--- config.mk ---
export PLATFORM = ihp-sg13g2
export DESIGN_NAME = i2c_target_resp
export DESIGN_NICKNAME = d
export VERILOG_FILES = /design/src/rtl/i2c_resp_pkg.sv /design/src/rtl/i2c_resp_sync.sv /design/src/rtl/i2c_target_resp.sv
export SDC_FILE = /design/constraint.sdc
export NUM_CORES = 1
export LEC_CHECK = 0
export BUFFER_PORTS_ARGS = -buffer_cell sg13g2_buf_2
export CAP_MARGIN = 20
export CORE_MARGIN = 25
export CORE_UTILIZATION = 39
export DETAILED_ROUTE_END_ITERATION = 10
export PLACE_DENSITY = 0.66
export SYNTH_ARGS = -nofsm -noshare
export SYNTH_HDL_FRONTEND = slang
export SYNTH_SLANG_ARGS = --single-unit
--- constraint.sdc ---
create_clock -name clk_i -period 3.5 [get_ports clk_i]
set_clock_uncertainty 0.1 [all_clocks]
set_input_delay 0.35 -clock clk_i [delete_from_list [all_inputs] [get_ports clk_i]]
set_output_delay 0.35 -clock clk_i [all_outputs]
set_load 0.005 [all_outputs]
--- src/rtl/i2c_resp_pkg.sv ---
// Shared types and helpers for the I2C register-file target.
package i2c_resp_pkg;

    typedef enum logic [3:0] {
        S_IDLE,
        S_ADDR,
        S_ADDR_ACK,
        S_PTR,
        S_PTR_ACK,
        S_WR,
        S_WR_ACK,
        S_RD,
        S_RD_ACK,
        S_WAIT_STOP
    } state_t;

    localparam logic I2C_ACK  = 1'b0;
    localparam logic I2C_NACK = 1'b1;

    function automatic logic is_start(input logic scl, input logic sda_fall);
        return scl & sda_fall;
    endfunction

    function automatic logic is_stop(input logic scl, input logic sda_rise);
        return scl & sda_rise;
    endfunction

endpackage

--- src/rtl/i2c_resp_sync.sv ---
// Two-flop synchronizer plus history flop for SCL/SDA.
// Produces synchronized levels and one-cycle rise/fall strobes.
module i2c_resp_sync (
    input  logic clk,
    input  logic rst_n,
    input  logic scl_raw,
    input  logic sda_raw,
    output logic scl,
    output logic sda,
    output logic scl_rise,
    output logic scl_fall,
    output logic sda_rise,
    output logic sda_fall
);

    logic [2:0] scl_q;
    logic [2:0] sda_q;

    // Reset to the idle bus level so no edge is seen on release
    always_ff @(posedge clk or negedge rst_n) begin
        if (!rst_n) begin
            scl_q <= 3'b111;
            sda_q <= 3'b111;
        end else begin
            scl_q <= {scl_q[1:0], scl_raw};
            sda_q <= {sda_q[1:0], sda_raw};
        end
    end

    assign scl      = scl_q[1];
    assign sda      = sda_q[1];
    assign scl_rise = scl_q[1] & ~scl_q[2];
    assign scl_fall = ~scl_q[1] & scl_q[2];
    assign sda_rise = sda_q[1] & ~sda_q[2];
    assign sda_fall = ~sda_q[1] & sda_q[2];

endmodule

--- src/rtl/i2c_target_resp.sv ---
// I2C target with a pointer-addressed register file.
// Write sets the pointer then stores bytes; read streams bytes from the pointer.
module i2c_target_resp
    import i2c_resp_pkg::*;
#(
    parameter logic [6:0] TGT_ADDR = 7'h22,
    parameter int         DEPTH    = 16,
    localparam int        PTR_W    = $clog2(DEPTH)
) (
    input  logic             clk_i,
    input  logic             rst_n_i,
    input  logic             scl_i,
    input  logic             sda_i,
    output logic             sda_o,
    output logic             busy_o,
    output logic             rx_valid_o,
    output logic [7:0]       rx_data_o,
    output logic [PTR_W-1:0] rx_ptr_o,
    output logic             stop_o
);

    logic scl;
    logic sda;
    logic scl_rise;
    logic scl_fall;
    logic sda_rise;
    logic sda_fall;

    i2c_resp_sync u_sync (
        .clk      (clk_i),
        .rst_n    (rst_n_i),
        .scl_raw  (scl_i),
        .sda_raw  (sda_i),
        .scl      (scl),
        .sda      (sda),
        .scl_rise (scl_rise),
        .scl_fall (scl_fall),
        .sda_rise (sda_rise),
        .sda_fall (sda_fall)
    );

    logic start_det;
    logic stop_det;

    assign start_det = is_start(scl, sda_fall);
    assign stop_det  = is_stop(scl, sda_rise);

    state_t           state;
    logic [7:0]       sh;
    logic [2:0]       cnt;
    logic             full;
    logic             rw;
    logic             ack;
    logic [PTR_W-1:0] ptr;
    logic [7:0]       mem [DEPTH];
    logic [7:0]       rd_byte;

    assign rd_byte = mem[ptr];

    // full marks 8 bits shifted; the byte is acted on at the next SCL fall
    always_ff @(posedge clk_i or negedge rst_n_i) begin
        if (!rst_n_i) begin
            state      <= S_IDLE;
            sh         <= '0;
            cnt        <= '0;
            full       <= 1'b0;
            rw         <= 1'b0;
            ack        <= I2C_NACK;
            ptr        <= '0;
            sda_o      <= 1'b1;
            busy_o     <= 1'b0;
            rx_valid_o <= 1'b0;
            rx_data_o  <= '0;
            rx_ptr_o   <= '0;
            stop_o     <= 1'b0;
            for (int i = 0; i < DEPTH; i++) begin
                mem[i] <= '0;
            end
        end else begin
            rx_valid_o <= 1'b0;
            stop_o     <= 1'b0;
            priority case (1'b1)
                start_det: begin
                    state <= S_ADDR;
                    cnt   <= '0;
                    full  <= 1'b0;
                    sda_o <= 1'b1;
                end
                stop_det: begin
                    state  <= S_IDLE;
                    cnt    <= '0;
                    full   <= 1'b0;
                    sda_o  <= 1'b1;
                    busy_o <= 1'b0;
                    stop_o <= 1'b1;
                end
                scl_rise: begin
                    unique case (state)
                        S_ADDR, S_PTR, S_WR: begin
                            sh  <= {sh[6:0], sda};
                            cnt <= cnt + 3'd1;
                            if (cnt == 3'd7) begin
                                full <= 1'b1;
                            end
                        end
                        S_RD_ACK: begin
                            ack  <= sda;
                            ptr  <= ptr + PTR_W'(1);
                            full <= 1'b1;
                        end
                        default: ;
                    endcase
                end
                scl_fall: begin
                    unique case (state)
                        S_ADDR: begin
                            if (full) begin
                                full <= 1'b0;
                                if (sh[7:1] == TGT_ADDR) begin
                                    state  <= S_ADDR_ACK;
                                    sda_o  <= I2C_ACK;
                                    busy_o <= 1'b1;
                                    rw     <= sh[0];
                                end else begin
                                    state  <= S_WAIT_STOP;
                                    sda_o  <= 1'b1;
                                    busy_o <= 1'b0;
                                end
                            end
                        end
                        S_ADDR_ACK: begin
                            if (rw) begin
                                state <= S_RD;
                                sda_o <= rd_byte[7];
                                sh    <= {rd_byte[6:0], 1'b0};
                                cnt   <= 3'd1;
                            end else begin
                                state <= S_PTR;
                                sda_o <= 1'b1;
                                cnt   <= '0;
                            end
                        end
                        S_PTR: begin
                            if (full) begin
                                full  <= 1'b0;
                                ptr   <= sh[PTR_W-1:0];
                                sda_o <= I2C_ACK;
                                state <= S_PTR_ACK;
                            end
                        end
                        S_PTR_ACK, S_WR_ACK: begin
                            sda_o <= 1'b1;
                            cnt   <= '0;
                            state <= S_WR;
                        end
                        S_WR: begin
                            if (full) begin
                                full       <= 1'b0;
                                mem[ptr]   <= sh;
                                rx_valid_o <= 1'b1;
                                rx_data_o  <= sh;
                                rx_ptr_o   <= ptr;
                                ptr        <= ptr + PTR_W'(1);
                                sda_o      <= I2C_ACK;
                                state      <= S_WR_ACK;
                            end
                        end
                        S_RD: begin
                            // cnt wraps to 0 once the 8th bit has been put out
                            if (cnt == 3'd0) begin
                                sda_o <= 1'b1;
                                full  <= 1'b0;
                                state <= S_RD_ACK;
                            end else begin
                                sda_o <= sh[7];
                                sh    <= {sh[6:0], 1'b0};
                                cnt   <= cnt + 3'd1;
                            end
                        end
                        S_RD_ACK: begin
                            if (full) begin
                                full <= 1'b0;
                                if (ack == I2C_NACK) begin
                                    sda_o <= 1'b1;
                                    state <= S_WAIT_STOP;
                                end else begin
                                    state <= S_RD;
                                    sda_o <= rd_byte[7];
                                    sh    <= {rd_byte[6:0], 1'b0};
                                    cnt   <= 3'd1;
                                end
                            end
                        end
                        default: begin
                            sda_o <= 1'b1;
                        end
                    endcase
                end
                default: ;
            endcase
        end
    end

endmodule
==> impl_metrics.env <==
export IMPL_grt_max_degree=17
export IMPL_violations="max-fanout violations"
export IMPL_fin_crit_sh=0.635
export IMPL_synthSimpleGateAreaFrac=0.0783
export IMPL_postLayoutCoreUtil=0.446
export IMPL_power_density_nw_per_um2=290
export IMPL_grt_pass1_vias=5888
export IMPL_ioPinCount=20
export IMPL_path_buf_inv=3
export IMPL_synth_compound_area_frac=0.0494
export IMPL_cts_root_buffer="buf_8"
export IMPL_status="finished with violations"
export IMPL_holdWs_ps=97.7
export IMPL_drv_cap=0
export IMPL_gp_congestion=0.498
export IMPL_grt_first_pass_wirelength_um=42300
export IMPL_vdd_drop_max_mv=6.78
export IMPL_cts_sinks=172
export IMPL_clk_path_buf_depth=3
export IMPL_nets=746
export IMPL_synth_nets=651
export IMPL_synth_flop_cell="dfrbpq_1"
export IMPL_drc=0
export IMPL_hold_violations=0
export IMPL_start_util=0.400
export IMPL_cts_buffers=49
export IMPL_finalSetupTns_ps=0
export IMPL_synthMuxAreaShare=0.263
export IMPL_routed_wl_um=26500
export IMPL_ys_ff_latch=172
export IMPL_dr_pass1_iters=4
export IMPL_wl_metal4_um=791
export IMPL_fin_cells=752
export IMPL_postCtsSetupBuffers=0
export IMPL_cp_top_family="simple AND/OR/NAND/NOR gates"
export IMPL_die_y_um=247
export IMPL_syn_cell_area_um2=15200
export IMPL_n_tap_cell=0
export IMPL_overflow=0
export IMPL_place_area_um2=15300
export IMPL_cts_max_level=5
export IMPL_clk_pin_slew_ps=30
export IMPL_crit_path_cell_trace="nor2b_2, nand2_2, nor4_2, buf_1, buf_1, nand3_1, buf_1, mux2_1"
export IMPL_die_w_um=247
export IMPL_holdPathStages=0
export IMPL_clk_latency_ps=380
export IMPL_fp_coreArea_um2=37900
export IMPL_min_period_ps=2220
export IMPL_antenna_violating_nets_post_route=0
export IMPL_cp_required_ps=3650
export IMPL_setup_viol=0
export IMPL_crit_type="flop to flop"
export IMPL_rsz0062_at_grt="no"
export IMPL_start_kind="flop"
export IMPL_ctsHoldBuffers=2
export IMPL_cpMaxStageDelayCell="nor4_2"
export IMPL_dieArea_um2=61100
export IMPL_slew_headroom=0.781
export IMPL_drtIter0Drc=306
export IMPL_hold_path_class="flop to flop"
export IMPL_avgViaCountPerCell=7.25
export IMPL_worstRegToRegCells=8
export IMPL_wl_metal3_um=12400
export IMPL_cp_max_fo=8
export IMPL_num_rows=51
export IMPL_layout_commonest_cell="dfrbpq_1"
export IMPL_placed_cells=689
export IMPL_insertedDiodeCount=0
export IMPL_synth_warnings=1
export IMPL_p_leak_nw=1430
export IMPL_grt_use_total=0.0589
export IMPL_syn_to_final_growth_pct=11.5
export IMPL_place_hpwl_um=19600
export IMPL_synth_area_per_cell_um2=23.5
export IMPL_yosysUniqueCellTypes=32
export IMPL_cp_common_cell="buf_1"
export IMPL_antenna_found_initial=0
export IMPL_worst_setup_path_end_kind="flop"
export IMPL_drv_fanout=1
export IMPL_worst_pin_slew_ps=549
export IMPL_final_cell_mix="dfrbpq_1 (172), mux2_1 (142), buf_1 (91)"
export IMPL_critical_path_depth=8
export IMPL_cpPeakStageDelay_ps=350
export IMPL_wl_metal2_um=13300
export IMPL_synth_comb_area_leader="multiplexers"
export IMPL_drive_gt1_frac=0.0971
export IMPL_fmax_mhz=450
export IMPL_ctsResizeCount=0
export IMPL_io_buffers=19
export IMPL_synth_xor_area_share=0.00383
export IMPL_cts_tree="done"
export IMPL_synth_seq_area_share=0.555
export IMPL_route_vias_total=5449
export IMPL_synthCells=647
export IMPL_finalMaxSlewViolations=0
export IMPL_worstPathArrival_ps=2370
export IMPL_fin_area_um2=16900
export IMPL_routedWlPerCell_um=35.2
## metrics by stage
stage | power, W | setup WS (ps)
6_report | 0.00490 | 1280
5_1_grt | 0.00503 | 1080
4_1_cts | 0.00492 | 1250
3_5_place_dp | 0.00291 | 1310
3_3_place_gp | 0.00290 | 1400
2_1_floorplan | 0.00284 | 2150
## power by group
part | switching, W | internal, W
Sequential | 0.0000214 | 0.00269
Clock | 0.000649 | 0.00137
Combinational | 0.000122 | 0.0000530
## Yosys cell counts, types with 17 or more instances
cell,n,area [um^2]
a21oi_1,17,154
buf_1,30,218
buf_2,17,154
buf_4,19,276
dfrbpq_1,172,8430
mux2_1,142,2580
mux4_1,37,1410
nand2_1,36,261
nand3_1,17,154
nor2_1,19,138
o21ai_1,41,372
## sequential cells by signal, summed over array words and instances, names as in the netlist
signal,flops
full,1
ack,1
rw,1
u_sync.sda_q,3
state,4
rx_ptr_o,4
busy_o,1
rx_valid_o,1
u_sync.scl_q,3
sda_o,1
stop_o,1
sh,8
mem,128
rx_data_o,8
cnt,3
ptr,4
## worst paths after layout
| path | slack, ps | end | from |
|---|---|---|---|
| min in group asynchronous | 120 | rx_data_o[3] | rst_n_i |
| min | 100 | u_sync.sda_q[1] | u_sync.sda_q[0] |
| max | 1280 | mem[110] | state[2] |
| max reg2reg | 1280 | mem[110] | state[2] |
| min reg2reg | 100 | u_sync.sda_q[1] | u_sync.sda_q[0] |
| max in group asynchronous | 2220 | mem[78] | rst_n_i |
## cell type report
cell class	instances	area (um^2)
Sequential cell	172	8430
Timing Repair Buffer	112	865
Clock buffer	49	1500
Fill cell	2106	21000
Multi-Input combinational cell	394	5980
Clock inverter	12	65.3
Inverter	13	70.8
## worst reg2reg max path: cells and delay by family (launching register included)
kind / cells / stage delay (ps)
multiplexers: 1 / 170
AND/OR/NAND/NOR: 4 / 950
flip-flops: 1 / 190
buffers and inverters: 3 / 690
## kinds of logic (layout without fill, tap and decap cells)
logic type	after synthesis	in the layout
multiplexers	179	179
flip-flops	172	172
AND/OR/NAND/NOR	135	135
buffers and inverters	81	186
AO/OA/AOI/OAI	76	76
XOR/XNOR	4	4
## per-layer routing
layer / vias to the layer above / GRT usage / part of all wire
Metal3: 137 / 0.101 / 0.47
Metal5: - / 0 / 0
Metal1: 2704 / - / -
Metal2: 2608 / 0.139 / 0.50
Metal4: 0 / 0.000211 / 0.030
(Power assumes the default switching activity.)
